<file path="config.mk">
export PLATFORM = ihp-sg13g2
export DESIGN_NAME = multicycle_control
export DESIGN_NICKNAME = d
export VERILOG_FILES = /design/src/rtl/multicycle_control.sv
export SDC_FILE = /design/constraint.sdc
export NUM_CORES = 1
export LEC_CHECK = 0
export ABC_AREA = 1
export CAP_MARGIN = 20
export CORE_AREA = 24 24 87 90
export DETAILED_ROUTE_END_ITERATION = 8
export DIE_AREA = 0 0 111 114
export DONT_BUFFER_PORTS = 1
export PLACE_DENSITY_LB_ADDON = 0.3
export REMOVE_ABC_BUFFERS = 1
export SLEW_MARGIN = 10
export SYNTH_ARGS = -nofsm -noshare
export SYNTH_HDL_FRONTEND = slang
export SYNTH_SLANG_ARGS = --single-unit
</file>
<file path="constraint.sdc">
create_clock -name clk -period 1.2 [get_ports clk]
set_input_delay 0.12 -clock clk [delete_from_list [all_inputs] [get_ports clk]]
set_output_delay 0.12 -clock clk [all_outputs]
set_load 0.01 [all_outputs]
</file>
<file path="src/rtl/multicycle_control.sv">
// Sequencing FSM for the multi-cycle RV32I core: walks the shared ALU and unified memory
// through fetch/decode/execute/memory/writeback and traps on a stalled memory access.
module multicycle_control #(
  parameter int unsigned TIMEOUT_CYCLES = 15
) (
  input  logic       clk,
  input  logic       reset,
  input  logic [6:0] opcode,
  input  logic       zero,
  input  logic       mem_ready,
  output logic       pc_en,
  output logic       ir_write,
  output logic       adr_src,
  output logic       mem_read,
  output logic       mem_write,
  output logic       reg_write,
  output logic [1:0] alu_src_a,
  output logic [1:0] alu_src_b,
  output logic [1:0] alu_op,
  output logic [1:0] result_src,
  output logic       instr_done,
  output logic       illegal_op,
  output logic       mem_err,
  output logic [3:0] state_o
);

  typedef enum logic [3:0] {
    S_IDLE     = 4'd0,
    S_FETCH    = 4'd1,
    S_DECODE   = 4'd2,
    S_MEMADR   = 4'd3,
    S_MEMREAD  = 4'd4,
    S_MEMWB    = 4'd5,
    S_MEMWRITE = 4'd6,
    S_EXECR    = 4'd7,
    S_EXECI    = 4'd8,
    S_ALUWB    = 4'd9,
    S_BRANCH   = 4'd10,
    S_JAL      = 4'd11,
    S_LUI      = 4'd12,
    S_AUIPC    = 4'd13,
    S_TRAP     = 4'd15
  } state_t;

  typedef struct packed {
    logic       pc_write;
    logic       branch;
    logic       ir_write;
    logic       adr_src;
    logic       mem_read;
    logic       mem_write;
    logic       reg_write;
    logic [1:0] alu_src_a;
    logic [1:0] alu_src_b;
    logic [1:0] alu_op;
    logic [1:0] result_src;
    logic       instr_done;
    logic       illegal_op;
  } ctrl_t;

  localparam logic [6:0] OP_LOAD   = 7'b0000011;
  localparam logic [6:0] OP_STORE  = 7'b0100011;
  localparam logic [6:0] OP_RTYPE  = 7'b0110011;
  localparam logic [6:0] OP_ITYPE  = 7'b0010011;
  localparam logic [6:0] OP_BRANCH = 7'b1100011;
  localparam logic [6:0] OP_JAL    = 7'b1101111;
  localparam logic [6:0] OP_LUI    = 7'b0110111;
  localparam logic [6:0] OP_AUIPC  = 7'b0010111;

  localparam logic [1:0] A_PC = 2'b00, A_OLDPC = 2'b01, A_RS1 = 2'b10;
  localparam logic [1:0] B_RS2 = 2'b00, B_IMM = 2'b01, B_FOUR = 2'b10;
  localparam logic [1:0] OP_ADD = 2'b00, OP_SUB = 2'b01, OP_FUNCT = 2'b10;
  localparam logic [1:0] R_ALUOUT = 2'b00, R_MEM = 2'b01, R_ALU = 2'b10, R_IMM = 2'b11;

  // Trap fires on the cycle that would be the TIMEOUT_CYCLES-th consecutive stall.
  localparam logic [7:0] WAIT_LAST = 8'(TIMEOUT_CYCLES - 1);

  state_t     state, state_nxt;
  logic [7:0] wait_cnt;
  logic       in_wait;
  logic       wait_hit;
  ctrl_t      ctrl;

  assign in_wait  = (state == S_FETCH) || (state == S_MEMREAD) || (state == S_MEMWRITE);
  assign wait_hit = in_wait && !mem_ready && (wait_cnt == WAIT_LAST);

  // State register
  always_ff @(posedge clk or posedge reset) begin
    if (reset) state <= S_IDLE;
    else       state <= state_nxt;
  end

  // Counter is zero in every non-wait state, so entry into a wait state starts from 0.
  always_ff @(posedge clk or posedge reset) begin
    if (reset)                    wait_cnt <= '0;
    else if (!in_wait || mem_ready) wait_cnt <= '0;
    else                          wait_cnt <= wait_cnt + 8'd1;
  end

  always_ff @(posedge clk or posedge reset) begin
    if (reset)         mem_err <= 1'b0;
    else if (wait_hit) mem_err <= 1'b1;
  end

  // Next-state logic
  always_comb begin
    state_nxt = state;
    unique case (state)
      S_IDLE:  state_nxt = S_FETCH;
      S_FETCH: begin
        if (wait_hit)       state_nxt = S_TRAP;
        else if (mem_ready) state_nxt = S_DECODE;
      end
      S_DECODE: begin
        unique case (opcode)
          OP_LOAD, OP_STORE: state_nxt = S_MEMADR;
          OP_RTYPE:          state_nxt = S_EXECR;
          OP_ITYPE:          state_nxt = S_EXECI;
          OP_BRANCH:         state_nxt = S_BRANCH;
          OP_JAL:            state_nxt = S_JAL;
          OP_LUI:            state_nxt = S_LUI;
          OP_AUIPC:          state_nxt = S_AUIPC;
          default:           state_nxt = S_FETCH;
        endcase
      end
      S_MEMADR:  state_nxt = (opcode == OP_LOAD) ? S_MEMREAD : S_MEMWRITE;
      S_MEMREAD: begin
        if (wait_hit)       state_nxt = S_TRAP;
        else if (mem_ready) state_nxt = S_MEMWB;
      end
      S_MEMWRITE: begin
        if (wait_hit)       state_nxt = S_TRAP;
        else if (mem_ready) state_nxt = S_FETCH;
      end
      S_MEMWB:  state_nxt = S_FETCH;
      S_EXECR:  state_nxt = S_ALUWB;
      S_EXECI:  state_nxt = S_ALUWB;
      S_AUIPC:  state_nxt = S_ALUWB;
      S_ALUWB:  state_nxt = S_FETCH;
      S_BRANCH: state_nxt = S_FETCH;
      S_JAL:    state_nxt = S_ALUWB;
      S_LUI:    state_nxt = S_FETCH;
      S_TRAP:   state_nxt = S_TRAP;
      default:  state_nxt = S_TRAP;
    endcase
  end

  // Output decode
  always_comb begin
    ctrl = '0;
    unique case (state)
      S_FETCH: begin
        ctrl.mem_read = 1'b1;
        ctrl.adr_src  = 1'b0;
        ctrl.alu_src_a = A_PC;
        ctrl.alu_op    = OP_ADD;
        if (mem_ready) begin
          ctrl.ir_write   = 1'b1;
          ctrl.pc_write   = 1'b1;
          ctrl.alu_src_b  = B_FOUR;
          ctrl.result_src = R_ALU;
        end
      end
      S_DECODE: begin
        ctrl.alu_src_a = A_OLDPC;
        ctrl.alu_src_b = B_IMM;
        ctrl.alu_op    = OP_ADD;
        unique case (opcode)
          OP_LOAD, OP_STORE, OP_RTYPE, OP_ITYPE,
          OP_BRANCH, OP_JAL, OP_LUI, OP_AUIPC: ctrl.illegal_op = 1'b0;
          default:                             ctrl.illegal_op = 1'b1;
        endcase
      end
      S_MEMADR: begin
        ctrl.alu_src_a = A_RS1;
        ctrl.alu_src_b = B_IMM;
        ctrl.alu_op    = OP_ADD;
      end
      S_MEMREAD: begin
        ctrl.mem_read = 1'b1;
        ctrl.adr_src  = 1'b1;
      end
      S_MEMWB: begin
        ctrl.result_src = R_MEM;
        ctrl.reg_write  = 1'b1;
        ctrl.instr_done = 1'b1;
      end
      S_MEMWRITE: begin
        ctrl.mem_write  = 1'b1;
        ctrl.adr_src    = 1'b1;
        ctrl.instr_done = mem_ready;
      end
      S_EXECR: begin
        ctrl.alu_src_a = A_RS1;
        ctrl.alu_src_b = B_RS2;
        ctrl.alu_op    = OP_FUNCT;
      end
      S_EXECI: begin
        ctrl.alu_src_a = A_RS1;
        ctrl.alu_src_b = B_IMM;
        ctrl.alu_op    = OP_FUNCT;
      end
      S_AUIPC: begin
        ctrl.alu_src_a = A_OLDPC;
        ctrl.alu_src_b = B_IMM;
        ctrl.alu_op    = OP_ADD;
      end
      S_ALUWB: begin
        ctrl.result_src = R_ALUOUT;
        ctrl.reg_write  = 1'b1;
        ctrl.instr_done = 1'b1;
      end
      S_BRANCH: begin
        ctrl.alu_src_a  = A_RS1;
        ctrl.alu_src_b  = B_RS2;
        ctrl.alu_op     = OP_SUB;
        ctrl.result_src = R_ALUOUT;
        ctrl.branch     = 1'b1;
        ctrl.instr_done = 1'b1;
      end
      S_JAL: begin
        // PC takes the DECODE-time target held in ALUOut while the ALU forms oldPC+4.
        ctrl.alu_src_a  = A_OLDPC;
        ctrl.alu_src_b  = B_FOUR;
        ctrl.alu_op     = OP_ADD;
        ctrl.result_src = R_ALUOUT;
        ctrl.pc_write   = 1'b1;
      end
      S_LUI: begin
        ctrl.result_src = R_IMM;
        ctrl.reg_write  = 1'b1;
        ctrl.instr_done = 1'b1;
      end
      default: ctrl = '0;
    endcase
  end

  assign pc_en      = ctrl.pc_write | (ctrl.branch & zero);
  assign ir_write   = ctrl.ir_write;
  assign adr_src    = ctrl.adr_src;
  assign mem_read   = ctrl.mem_read;
  assign mem_write  = ctrl.mem_write;
  assign reg_write  = ctrl.reg_write;
  assign alu_src_a  = ctrl.alu_src_a;
  assign alu_src_b  = ctrl.alu_src_b;
  assign alu_op     = ctrl.alu_op;
  assign result_src = ctrl.result_src;
  assign instr_done = ctrl.instr_done;
  assign illegal_op = ctrl.illegal_op;
  assign state_o    = state;

endmodule

</file>
<file path="ihp-sg13g2_excerpts/config.mk">
# Some lines of ihp-sg13g2/config.mk
# The design's config.mk overrides what is set with ?=.
export DONT_USE_CELLS += \
sg13g2_lgcp_1 \
sg13g2_sighold \
sg13g2_slgcp_1 \
sg13g2_dfrbp_2
export MIN_ROUTING_LAYER    ?= Metal2
export MAX_ROUTING_LAYER    ?= Metal5
</file>
<file path="ihp-sg13g2_excerpts/tech.lef">
# Some lines of ihp-sg13g2/lef/sg13g2_tech.lef
LAYER Metal2
  TYPE ROUTING ;
  DIRECTION VERTICAL ;
  PITCH 0.48 ;
  WIDTH 0.20 ;
END Metal2
LAYER Metal3
  TYPE ROUTING ;
  DIRECTION HORIZONTAL ;
  PITCH 0.42 ;
  WIDTH 0.20 ;
END Metal3
LAYER Metal4
  TYPE ROUTING ;
  DIRECTION VERTICAL ;
  PITCH 0.48 ;
  WIDTH 0.20 ;
END Metal4
LAYER Metal5
  TYPE ROUTING ;
  DIRECTION HORIZONTAL ;
  PITCH 0.42 ;
  WIDTH 0.20 ;
END Metal5
# Some lines of ihp-sg13g2/lef/sg13g2_stdcell.lef
SITE CoreSite
  CLASS CORE ;
  SIZE 0.48 BY 3.78 ;
END CoreSite
</file>
<file path="ihp-sg13g2_excerpts/setRC.tcl">
# Some lines of ihp-sg13g2/setRC.tcl
# kohm/um and pF/um, for estimates until the routed wires are extracted.
set_layer_rc -layer Metal2 -resistance 2.53519E-03 -capacitance 1.69121E-04
set_layer_rc -layer Metal3 -resistance 1.54329E-03 -capacitance 1.82832E-04
set_layer_rc -layer Metal4 -resistance 6.31424E-04 -capacitance 1.66454E-04
set_layer_rc -layer Metal5 -resistance 6.84051E-04 -capacitance 8.57431E-05
set_wire_rc -signal -resistance 2.07259E-03 -capacitance 1.73072E-04
set_wire_rc -clock -resistance 2.48603E-03 -capacitance 1.44812E-04
</file>
<file path="ihp-sg13g2_excerpts/cells.lib">
/* An excerpt, not the whole library; the values are those that the flow read. It holds, for a
   selection of cell families, the type with the most total area after synthesis of the first run.
   It also covers part of the worst setup path after layout of the first run. Some of that path's
   arcs have their delay table, with only the index points near the path's slews and loads. The
   other tables are samples, cut to their first index points. Everything else is left out. */
/* ihp-sg13g2/lib/sg13g2_stdcell_typ_1p20V_25C.lib */
library (sg13g2_stdcell_typ_1p20V_25C) {
  delay_model : table_lookup;
  capacitive_load_unit (1,pf);
  leakage_power_unit : "1pW";
  time_unit : "1ns";
  voltage_unit : "1V";
  nom_temperature : 25;
  nom_voltage : 1.2;
  operating_conditions (sg13g2_stdcell_typ_1p20V_25C) {
    process : 1;
    temperature : 25;
    voltage : 1.2;
  }
  power_lut_template (POWER_7x7ds1) {
    variable_1 : input_transition_time;
    variable_2 : total_output_net_capacitance;
  }
  lu_table_template (TIMING_DELAY_7x7ds1) {
    variable_1 : input_net_transition;
    variable_2 : total_output_net_capacitance;
  }
  power_lut_template (passive_POWER_7x1ds1) {
    variable_1 : input_transition_time;
  }
  cell (sg13g2_a21oi_1) {
    area : 9.072;
    cell_leakage_power : 114.477;
    pin (Y) {
      direction : "output";
      function : "!((A1*A2)+B1)";
      max_capacitance : 0.3;
      timing () {
        related_pin : "A1";
        timing_sense : negative_unate;
        timing_type : combinational;
        cell_fall (TIMING_DELAY_7x7ds1) {
          index_1 ("0.0186, 0.0966, 0.174");
          index_2 ("0.001, 0.0234");
          values ( \
            "0.0394872, 0.134277", \
            "0.0686326, 0.176287", \
            "0.0868663, 0.213236" \
          );
        }
      }
    }
    pin (A1) {
      direction : "input";
      capacitance : 0.00301392;
    }
    pin (A2) {
      direction : "input";
      capacitance : 0.00304949;
    }
    pin (B1) {
      direction : "input";
      capacitance : 0.00287829;
    }
  }
  cell (sg13g2_buf_1) {
    area : 7.2576;
    pin (X) {
      direction : "output";
      function : "A";
      max_capacitance : 0.3;
      timing () {
        related_pin : "A";
        timing_sense : positive_unate;
        timing_type : combinational;
        cell_fall (TIMING_DELAY_7x7ds1) {
          index_1 ("0.0966, 0.174");
          index_2 ("0.001, 0.0234, 0.039");
          values ( \
            "0.0854813, 0.142136, 0.177085", \
            "0.105421, 0.163464, 0.198522" \
          );
        }
      }
    }
    pin (A) {
      direction : "input";
      capacitance : 0.00226339;
    }
  }
  cell (sg13g2_dfrbpq_1) {
    area : 48.9888;
    cell_leakage_power : 510.516;
    pin (Q) {
      direction : "output";
      function : "IQ";
      max_capacitance : 0.3;
    }
    pin (CLK) {
      direction : "input";
      capacitance : 0.00276968;
      internal_power () {
        rise_power (passive_POWER_7x1ds1) {
          index_1 ("0.0186, 0.0966, 0.174");
          values ( \
            "0.0110468, 0.0106605, 0.0106869" \
          );
        }
      }
    }
    pin (D) {
      direction : "input";
      capacitance : 0.00141962;
    }
    pin (RESET_B) {
      direction : "input";
      capacitance : 0.00508666;
    }
    ff (IQ,IQN) {
      clear : "RESET_B'";
      clocked_on : "CLK";
      next_state : "D";
    }
  }
  cell (sg13g2_dfrbpq_2) {
    area : 50.8032;
    pin (Q) {
      direction : "output";
      function : "IQ";
      max_capacitance : 0.6;
      timing () {
        related_pin : "CLK";
        timing_sense : non_unate;
        timing_type : rising_edge;
        cell_fall (TIMING_DELAY_7x7ds1) {
          index_1 ("0.0186, 0.0966");
          index_2 ("0.001, 0.0468");
          values ( \
            "0.166796, 0.229169", \
            "0.204373, 0.266674" \
          );
        }
      }
    }
    pin (CLK) {
      direction : "input";
      capacitance : 0.00277906;
    }
    pin (D) {
      direction : "input";
      capacitance : 0.00142328;
    }
    pin (RESET_B) {
      direction : "input";
      capacitance : 0.00513072;
    }
    ff (IQ,IQN) {
      clear : "RESET_B'";
      clocked_on : "CLK";
      next_state : "D";
    }
  }
  cell (sg13g2_inv_1) {
    area : 5.4432;
    cell_leakage_power : 63.0032;
    pin (Y) {
      direction : "output";
      function : "!(A)";
      max_capacitance : 0.3;
    }
    pin (A) {
      direction : "input";
      capacitance : 0.00286745;
    }
  }
  cell (sg13g2_inv_4) {
    area : 10.8864;
    pin (Y) {
      direction : "output";
      function : "!(A)";
      max_capacitance : 1.2;
      timing () {
        related_pin : "A";
        timing_sense : negative_unate;
        timing_type : combinational;
        cell_rise (TIMING_DELAY_7x7ds1) {
          index_1 ("0.0186, 0.0966, 0.174");
          index_2 ("0.001, 0.0936");
          values ( \
            "0.01671, 0.0844096", \
            "0.031066, 0.126824", \
            "0.0379709, 0.16034" \
          );
        }
      }
    }
    pin (A) {
      direction : "input";
      capacitance : 0.0112211;
    }
  }
  cell (sg13g2_nand2_1) {
    area : 7.2576;
    cell_leakage_power : 81.2456;
    pin (Y) {
      direction : "output";
      function : "!(A*B)";
      max_capacitance : 0.3;
      timing () {
        related_pin : "B";
        timing_sense : negative_unate;
        timing_type : combinational;
        cell_rise (TIMING_DELAY_7x7ds1) {
          index_1 ("0.0186, 0.0966, 0.174");
          index_2 ("0.001, 0.0234, 0.039");
          values ( \
            "0.0264791, 0.090237, 0.133536", \
            "0.0522366, 0.133473, 0.178013", \
            "0.0659379, 0.1681, 0.217453" \
          );
        }
      }
      internal_power () {
        related_pin : "B";
        rise_power (POWER_7x7ds1) {
          index_1 ("0.0186, 0.0966, 0.174");
          index_2 ("0.001, 0.0234, 0.039");
          values ( \
            "0.00191815, 0.00206323, 0.00203896", \
            "0.00176814, 0.00192937, 0.00193448", \
            "0.00188254, 0.00186873, 0.00190522" \
          );
        }
      }
    }
    pin (A) {
      direction : "input";
      capacitance : 0.00288593;
    }
    pin (B) {
      direction : "input";
      capacitance : 0.00297812;
    }
  }
  cell (sg13g2_nand3_1) {
    area : 9.072;
    pin (Y) {
      direction : "output";
      function : "!(A*B*C)";
      max_capacitance : 0.3;
      timing () {
        related_pin : "A";
        timing_sense : negative_unate;
        timing_type : combinational;
        cell_fall (TIMING_DELAY_7x7ds1) {
          index_1 ("0.0186, 0.0966");
          index_2 ("0.001, 0.0234");
          values ( \
            "0.0439296, 0.180243", \
            "0.0694206, 0.217081" \
          );
        }
      }
    }
    pin (A) {
      direction : "input";
      capacitance : 0.00287977;
    }
    pin (B) {
      direction : "input";
      capacitance : 0.00300949;
    }
    pin (C) {
      direction : "input";
      capacitance : 0.00297917;
    }
  }
  cell (sg13g2_nor2_1) {
    area : 7.2576;
    cell_leakage_power : 82.9235;
    pin (Y) {
      direction : "output";
      function : "!(A+B)";
      max_capacitance : 0.3;
      timing () {
        related_pin : "B";
        timing_sense : negative_unate;
        timing_type : combinational;
        cell_rise (TIMING_DELAY_7x7ds1) {
          index_1 ("0.0186, 0.0966, 0.174");
          index_2 ("0.001, 0.0234, 0.039");
          values ( \
            "0.0354437, 0.167884, 0.257977", \
            "0.0583183, 0.203188, 0.293381", \
            "0.0706742, 0.236449, 0.327929" \
          );
        }
      }
    }
    pin (A) {
      direction : "input";
      capacitance : 0.00304068;
    }
    pin (B) {
      direction : "input";
      capacitance : 0.00291906;
    }
  }
}
</file>
**Word-level counts from Yosys, hierarchy flattened**

Index checks and enable logic that the tools add are counted.

- Output and inout bits: 21
- Input port bits: 11
- Register bits: 13

- Multiplexer cells: 24
- Reductions and logical operators: 18
- Add/sub/neg operators: 1
- Bitwise gates (word level): 2
- Equality and inequality tests: 25

Operator list:

| cell | count |
|---|---|
| $pmux 4 s7 | 2 |
| $pmux 6 s7 | 1 |
| $eq 4x4->1 const B | 6 |
| $mux 4 | 6 |
| $eq 7x6->1 const B | 3 |
| $eq 4x3->1 const B | 4 |
| $eq 7x5->1 const B | 2 |
| $eq 7x7->1 const B | 2 |
| $mux 1 | 9 |
| $ne 3x3->1 const B | 3 |
| $add 8x1->8 const B | 1 |
| $eq 4x2->1 const B | 2 |
| $eq 8x4->1 const B | 1 |
| $mux 8 | 1 |
| $reduce_or 2->1 | 4 |
| $reduce_or 4->1 | 2 |
| $reduce_or 8->1 | 1 |
| $eq 7x2->1 const B | 1 |
| $pmux 2 s3 | 1 |
| $reduce_or 5->1 | 1 |
| $eq 4x1->1 const B | 1 |
| $logic_not 4->1 | 1 |
| $mux 2 | 2 |
| $pmux 1 s2 | 2 |
| 7 further kinds | 11 |

**Longest topological paths before layout**

Gate-level depths: netlist of the first run.

- Depth after elaboration: 7
- Mapped depth: 10

**Worst setup path after synthesis of the first run**

No wires, ideal clock.

- Kind: flip-flop to flip-flop
- Start point: register state[2] (netlist: state_o[2])
- End point: register state[2] (netlist: state_o[2])
- Data required time: 1.080 ns
- Path slack: 0.177 ns
- Clock period less this slack: 1.023 ns
- Data arrival time: 0.903 ns
- Stages on the path, launching flop included: 9
- Setup time: 0.120 ns
- Cells stage by stage: dfrbpq_1 -> nand3_1 -> nand2_2 -> nand2_2 -> nor2_2 -> nand2_2 -> nand3_1 -> nor2_1 -> nor2_1

- Longest elaborated chain between the ends: 7
- Elaborated cells on any way between the ends: 28

RTL lines:

| item | line | source |
|---|---|---|
| start: declaration | 78 | `state_t state, state_nxt;` |
| start signal: assignment | 90 | `else state <= state_nxt;` |
| $eq 4x1->1 / $eq 4x3->1 (equally long branches) | 84, 108 |  |
| $logic_or 1x1->1 (2 in a row) | 84 | `assign in_wait = (state == S_FETCH) \|\| (state == S_MEMREAD) \|\| (state == S_MEMWRITE);` |
| $logic_and 1x1->1 (2 in a row) | 85 | `assign wait_hit = in_wait && !mem_ready && (wait_cnt == WAIT_LAST);` |
| $mux 4 (tied with other cells) | 111 | `if (wait_hit) state_nxt = S_TRAP;` |
| $pmux 4 s7 / $reduce_and 3->1 (equally long branches) | n/a |  |

Parallel ways exist; a longest one is shown, timed or not.
A chain may end at the register's enable or synchronous reset.

**Final worst setup path of the first run**

- Start point: register state[3] (netlist: state_o[3])
- End point: output port instr_done

- Longest elaborated chain between the ends: 3
- Elaborated cells on any way between the ends: 7

RTL lines:

| item | line | source |
|---|---|---|
| $eq 4x4->1 / $eq 4x3->1 (equally long branches) | 151 | `unique case (state)` |
| $reduce_or 4->1 (no source line) | n/a |  |
| $pmux 1 s2 (*) | 151 |  |
| end: declaration | 21 | `output logic instr_done,` |

Every way passes the cells marked *; elsewhere a longest branch is shown, timed or not.

**The excerpt's cells in the synthesized netlist of the first run**

Instances and area:

| cell type | count | total area (sq um) |
|---|---|---|
| dfrbpq_1 | 13 | 636.9 |
| nand2_1 | 33 | 239.5 |
| nor2_1 | 33 | 239.5 |
| inv_1 | 31 | 168.7 |
| a21oi_1 | 10 | 90.7 |
| nand3_1 | 10 | 90.7 |
| inv_4 | 2 | 21.8 |
| types not in the excerpt (13) | 38 | 388.3 |
| all cells | 170 | 1876.1 |

**Cell delays on the worst setup path of the routed design of the first run**

With extracted wires. A load is pins plus wire; the timer also models wire resistance, so a delay can differ from the table's value at that load.

- Kind: flip-flop to output port
- Clock arrival at the launching flip-flop: 0.1728 ns

Arc by arc:

| cell type | timing arc | transitions | wire delay to the input (ns) | input transition (ns) | fanout | output load (pF) | arc delay (ns) |
|---|---|---|---|---|---|---|---|
| dfrbpq_2 | CLK -> Q | rise -> fall | 0.0000 | 0.0766 | 6 | 0.0461 | 0.2556 |
| inv_4 | A -> Y | fall -> rise | 0.0008 | 0.0822 | 3 | 0.0160 | 0.0430 |
| nand3_1 | A -> Y | rise -> fall | 0.0001 | 0.0338 | 2 | 0.0100 | 0.1045 |
| buf_1 | A -> X | fall -> fall | 0.0001 | 0.1071 | 3 | 0.0141 | 0.1213 |
| nor2_1 | B -> Y | fall -> rise | 0.0001 | 0.0535 | 3 | 0.0140 | 0.1260 |
| a21oi_1 | A1 -> Y | rise -> fall | 0.0001 | 0.1332 | 1 | 0.0035 | 0.0901 |
| nand2_1 | B -> Y | fall -> rise | 0.0000 | 0.0597 | 1 | 0.0142 | 0.0828 |

- Data arrival time: 0.9976 ns
- Data required time: 1.0800 ns
- Path slack: 0.0824 ns

==> metrics, run 1 <==
status finished, final reports clean; Final Util 54.0%; Pins Over Slew Limit 0; total grt overflow 0; Reg clk slew, reported paths 0.08 ns; IO Pins 32; Most used DFF post-synth dfrbpq_1; CP max stage delay 0.26 ns; GP Congestion 0.550; Post-CTS Hold Fix Bufs 0; placed cells 182; max_cap viols 0; max-fanout violation count 0; CP required 1.08 ns; H-tree Lvls 1; number of DRC markers in iteration 0 54; number of distinct library cells after synthesis 20; startpoint types register; largest net degree at the start of global routing 9; Filler Cell Count 250; Post-Layout Cell Count 190; chip width 111 µm; Die ar. 12700 µm²; # setup viols final 0; hpwl dp 3.40 mm; Clock Skew 0.00428 ns; final worst-path cycle share 93.1%; vias in the first global route 1083; aggregate routed wire length 4.07 mm; reg2reg start state_o[3]$_DFFE_PP0P_; Yosys top cell by area dfrbpq_1; fraction of layout cells with a size suffix above 1 13.7%; warnings from Yosys 1; CP Cell Sequence inv_4 > nand3_1 > buf_1 > nor2_1 > a21oi_1 > nand2_1; Port Buffer Count 0; Avg Vias per Cell 5.91; CP endpoint kind primary output; ant diodes 0; hold_sp mem_ready; Die H 114 µm; top cells by area, synth dfrbpq_1, nand2_1, nor2_1, inv_1, a21oi_1; Root Driver buf_2; cell count after synthesis 170; Worst Tran Pin Value 0.192 ns; first drt pass iteration count 4; CP max-delay cell dfrbpq_2; crit path buf inv count 2; WS Path Type register to primary output; Design Area, Final 2050 µm²; Critical Path AT 1.00 ns; normalized max-slew margin 92.3%; area of the core 3800 µm²; P&R area growth vs syn 9.48%; CTS sink count 13; final hold violation count 0; GRT Util Overall 4.49%; first-pass GRT wire length 6.46 mm; Final ANT Viol Nets 0; Reg area 642 µm²; leakage 112 nW; Post-synth top cells nand2_1, nor2_1, inv_1; tap cells 0; CTS tree built; vias post-DR 1122; number of synthesized register bits 13; drc violations 0; area of the multi-input gates 1040 µm²; Worst Hold Class primary input to register; TritonCTS buffer count 3; Worst Path Max Fanout 6; Starting Density 49.3%; Synth Cell Area 1880 µm²; Area after DPL 1950 µm²; post-layout min period 1.12 ns; CP top delay family simple AND/OR/NAND/NOR gates; Clk Latency, worst-skew pair 0.17 ns; initial antenna violation count 0; num rows 16; wire per inst 21.4 µm; Mapped Avg Cell Area 11.0 µm²; Peak VDD IR 6170 µV; CP startpoint state_o[3]$_DFFE_PP0P_; clk buf depth 2; Seq/Total Area, Yosys 33.9%; top-area cell type share of the netlist area 33.9%; Layout Nets 202; cell area power density 834 nW/µm²; achievable frequency 895 MHz
state kept, by name, indices dropped and copies added, names as in the netlist:
register and cells:
wait_cnt 8, state_o 4, mem_err 1
metal layers:
| layer | GRT usage [%] | wire length, µm |
|---|---|---|
| Metal2 | 10.8 | 1990 |
| Metal3 | 7.39 | 1930 |
| Metal4 | 0.231 | 144 |
| Metal5 | 0 | 0 |
report_power, final:
part	internal, W	switching, W
combinational	0.000289	0.000502
clock	0.0000529	0.0000884
sequential	0.000698	0.0000823
total	0.00104	0.000673
final timing paths:
kind	slack, ns	to	depth (start not counted)
min in group asynchronous	0.20	state_o[1]$_DFFE_PP0P_	1
max in group asynchronous	0.80	mem_err$_DFFE_PP0P_	2
min reg2reg	0.30	wait_cnt[0]$_DFF_PP0_	1
min	0.08	wait_cnt[6]$_DFF_PP0_	3
max	0.08	instr_done	6
max reg2reg	0.15	state_o[2]$_DFFE_PP0P_	8
stage by stage:
| step | TNS [ns] | hold WS [ns] | total power (W) | worst slack, ns |
|---|---|---|---|---|
| 2_1_floorplan | 0 | 0.247 | 0.00127 | 0.177 |
| 3_3_place_gp | 0 | 0.266 | 0.00149 | 0.167 |
| 3_5_place_dp | 0 | 0.269 | 0.00150 | 0.114 |
| 4_1_cts | 0 | 0.0743 | 0.00164 | 0.000518 |
| 5_1_grt | -0.0268 | 0.0714 | 0.00185 | -0.0268 |
| 6_report | 0 | 0.0769 | 0.00171 | 0.0824 |
worst reg2reg max path: stages (launching register included):
cell,delay [ns]
dfrbpq_2,0.26
nor2_2,0.12
nand2_2,0.08
buf_4,0.09
a21oi_2,0.11
nand3_1,0.12
nand2_1,0.07
nor2_1,0.04
nor2_1,0.04
layout make-up:
type / count / area share, %
clock buffer: 3 / 1.33
clock inverter: 1 / 0.265
inverter: 33 / 9.36
multi-input combinational: 123 / 50.4
sequential: 13 / 31.3
timing repair buffer: 17 / 7.33
cell usage in the layout (no fill, tap or decap):
cell type	instances
buf_2	5
buf_1	13
nand2_2	5
inv_4	2
buf_8	1
nor3_1	10
inv_2	1
dfrbpq_2	3
nand4_1	1
a21oi_1	10
buf_4	1
inv_1	31
nor2_2	6
nor2b_2	1
a21o_1	1
dfrbpq_1	10
nand2_1	33
and2_1	1
o21ai_1	8
nor2_1	30
a21oi_2	1
or2_1	1
nand3_1	10
nor2b_1	4
nand2b_1	1
timing repair:
| item | in CTS | in global routing |
|---|---|---|
| setup buffers | 0 | 4 |
| setup endpoints to repair | 3 | 10 |
| pin swaps | 0 | 3 |
| resized for setup | 1 | 8 |
| hold endpoints to repair | 0 | 0 |
kinds of logic (layout without fill, tap and decap cells):
| family | count (synthesis) | in the layout | share of synthesized area (%) |
|---|---|---|---|
| simple gates | 103 | 103 | 44.5 |
| compound gates | 20 | 20 | 10.2 |
| flops | 13 | 13 | 33.9 |
| buf+inv | 34 | 54 | 11.4 |
Note: power is estimated with default switching activity, not from simulation.
==> run 2, diff against run 1 <==
- CORE_AREA: 24 24 87 90 -> 18 18 81 84
- DIE_AREA: 0 0 111 114 -> 0 0 99 102
- SKIP_CTS_REPAIR_TIMING: not set -> 1
==> metrics, run 2 (synthesis results as in run 1) <==
Final ANT Viol Nets 0 (unchanged); chip width 99 µm (-11%); leakage 125 nW (+11%); CTS sink count 13 (unchanged); Starting Density 46.8% (-2.5 points); Avg Vias per Cell 5.76 (-2.5%); Peak VDD IR 37000 µV (+500%); Pins Over Slew Limit 0 (unchanged); Design Area, Final 2050 µm² (unchanged); tightest hold margin 0.0666 ns (-0.0103 ns); cell area power density 818 nW/µm² (-1.9%); hold_sp mem_ready; drc violations 0 (unchanged); Critical Path AT 1.17 ns (+0.17 ns); fraction of layout cells with a size suffix above 1 14.1% (+0.45 points); CP required 1.25 ns (+0.17 ns); tap cells 0 (unchanged); vias in the first global route 1020 (-5.8%); CTS tree built; total grt overflow 0 (unchanged); placed cells 177 (-2.7%); status finished, final reports clean; Die H 102 µm (-11%); reg-to-reg endpoint state_o[2]$_DFFE_PP0P_; wire per inst 21.4 µm (-0.13%); GRT Util Overall 5.73% (+1.2 points); final worst-path cycle share 93.2% (about the same); num rows 17 (+1); clk buf depth 2 (unchanged); most common cell after layout, fill and taps aside nand2_1; Post-Layout Cell Count 191 (+0.53%); CP endpoint kind register; Worst Hold Class primary input to register; P&R area growth vs syn 9.48% (unchanged); Area after DPL 1910 µm² (-2.0%); post-layout min period 1.12 ns (+0.000368 ns); WHS Path Cells 3 (unchanged); area of the core 4010 µm² (+5.4%); vias post-DR 1100 (-2.0%); Worst Path Max Fanout 5 (-1); aggregate routed wire length 4.09 mm (+0.39%); Layout Nets 203 (+0.50%); reg2reg start state_o[0]$_DFFE_PP0P_; ant diodes 0 (unchanged); WS Path Type register to register; Tot Pwr 0.00168 W (-1.9%); RSZ-0062 raised after global routing true; GP Congestion 0.489 (-11%); largest net degree at the start of global routing 9 (unchanged); achievable frequency 894 MHz (about the same); max-fanout violation count 0 (unchanged); max_cap viols 0 (unchanged); Final Util 51.2% (-2.8 points); initial antenna violation count 0 (unchanged); Largest register FFs 8 (unchanged); startpoint types register; H-tree Lvls 1 (unchanged); Port Buffer Count 0 (unchanged); Reg clk slew, reported paths 0.09 ns (about the same); Worst Tran Pin Value 0.253 ns (+0.0607 ns); TritonCTS buffer count 3 (unchanged); normalized max-slew margin 89.9% (-2.4 points); reg2reg setup slack 0.08 ns (-0.07 ns); hold path endpoint wait_cnt[6]$_DFF_PP0_; Clk Latency, worst-skew pair 0.18 ns (about the same); IO Pins 32 (unchanged); R2R cell count 11 (+3); first drt pass iteration count 5 (+1); # setup viols final 0 (unchanged); commonest non-fill, non-tap cells in the layout nand2_1, inv_1, nor2_1; final hold violation count 0 (unchanged); Root Driver buf_2; Clock Skew 0.0126 ns (+0.00832 ns); number of DRC markers in iteration 0 108 (+100%); Biggest register wait_cnt; first-pass GRT wire length 6.43 mm (-0.45%); Die ar. 10100 µm² (-20%); hpwl dp 3.26 mm (-4.0%)
-- run 2: changes by cell type in the layout (fill, tap and decap cells not counted), sizes merged --
| cell | change |
|---|---|
| buf | +1 |
-- run 2: critical path, stage by stage (launching register included) --
cell and delay [ns]:
dfrbpq_2 0.27, inv_4 0.05, nor2_2 0.08, nand2_2 0.10, buf_2 0.11, nand2_2 0.03
nand2_2 0.06, nor2_2 0.11, nand2_2 0.06, nand3_1 0.04, nor2_1 0.04, nor2_1 0.05
-- run 2: final cells by class --
type                            instances  area [µm²]
Timing Repair Buffer                   18         142
Inverter                               33         192
Clock inverter                          1        5.44
Fill cell                             262        1960
Clock buffer                            3        27.2
Sequential cell                        13         644
Multi-Input combinational cell        123        1040
-- run 2: through the flow --
stage          setup WS, ns  setup TNS [ns]
2_1_floorplan         0.177               0
3_3_place_gp          0.146               0
3_5_place_dp         0.0617               0
4_1_cts             -0.0692          -0.171
5_1_grt             -0.0454          -0.118
6_report             0.0820               0
-- run 2: where the power goes --
group	switching [W]	internal (W)
Sequential	0.0000955	0.000700
Combinational	0.000474	0.000263
Clock	0.0000942	0.0000530
-- run 2: worst max-delay path by stage --
stage | start | slack [ns] | to
floorplan | state_o[2]$_DFFE_PP0P_ | 0.18 | state_o[2]$_DFFE_PP0P_
global placement | state_o[2]$_DFFE_PP0P_ | 0.15 | state_o[2]$_DFFE_PP0P_
detailed placement | state_o[3]$_DFFE_PP0P_ | 0.06 | state_o[0]$_DFFE_PP0P_
CTS | state_o[3]$_DFFE_PP0P_ | -0.07 | instr_done
global route | state_o[0]$_DFFE_PP0P_ | -0.05 | pc_en
finish | state_o[0]$_DFFE_PP0P_ | 0.08 | state_o[2]$_DFFE_PP0P_
-- run 2: per-layer routing --
layer | part of all wire, % | wire (µm) | global-route usage [%]
Metal5 | 0 | 0 | 0
Metal4 | 5.1 | 207 | 0
Metal3 | 36 | 1460 | 7.43
Metal2 | 59 | 2420 | 16.4
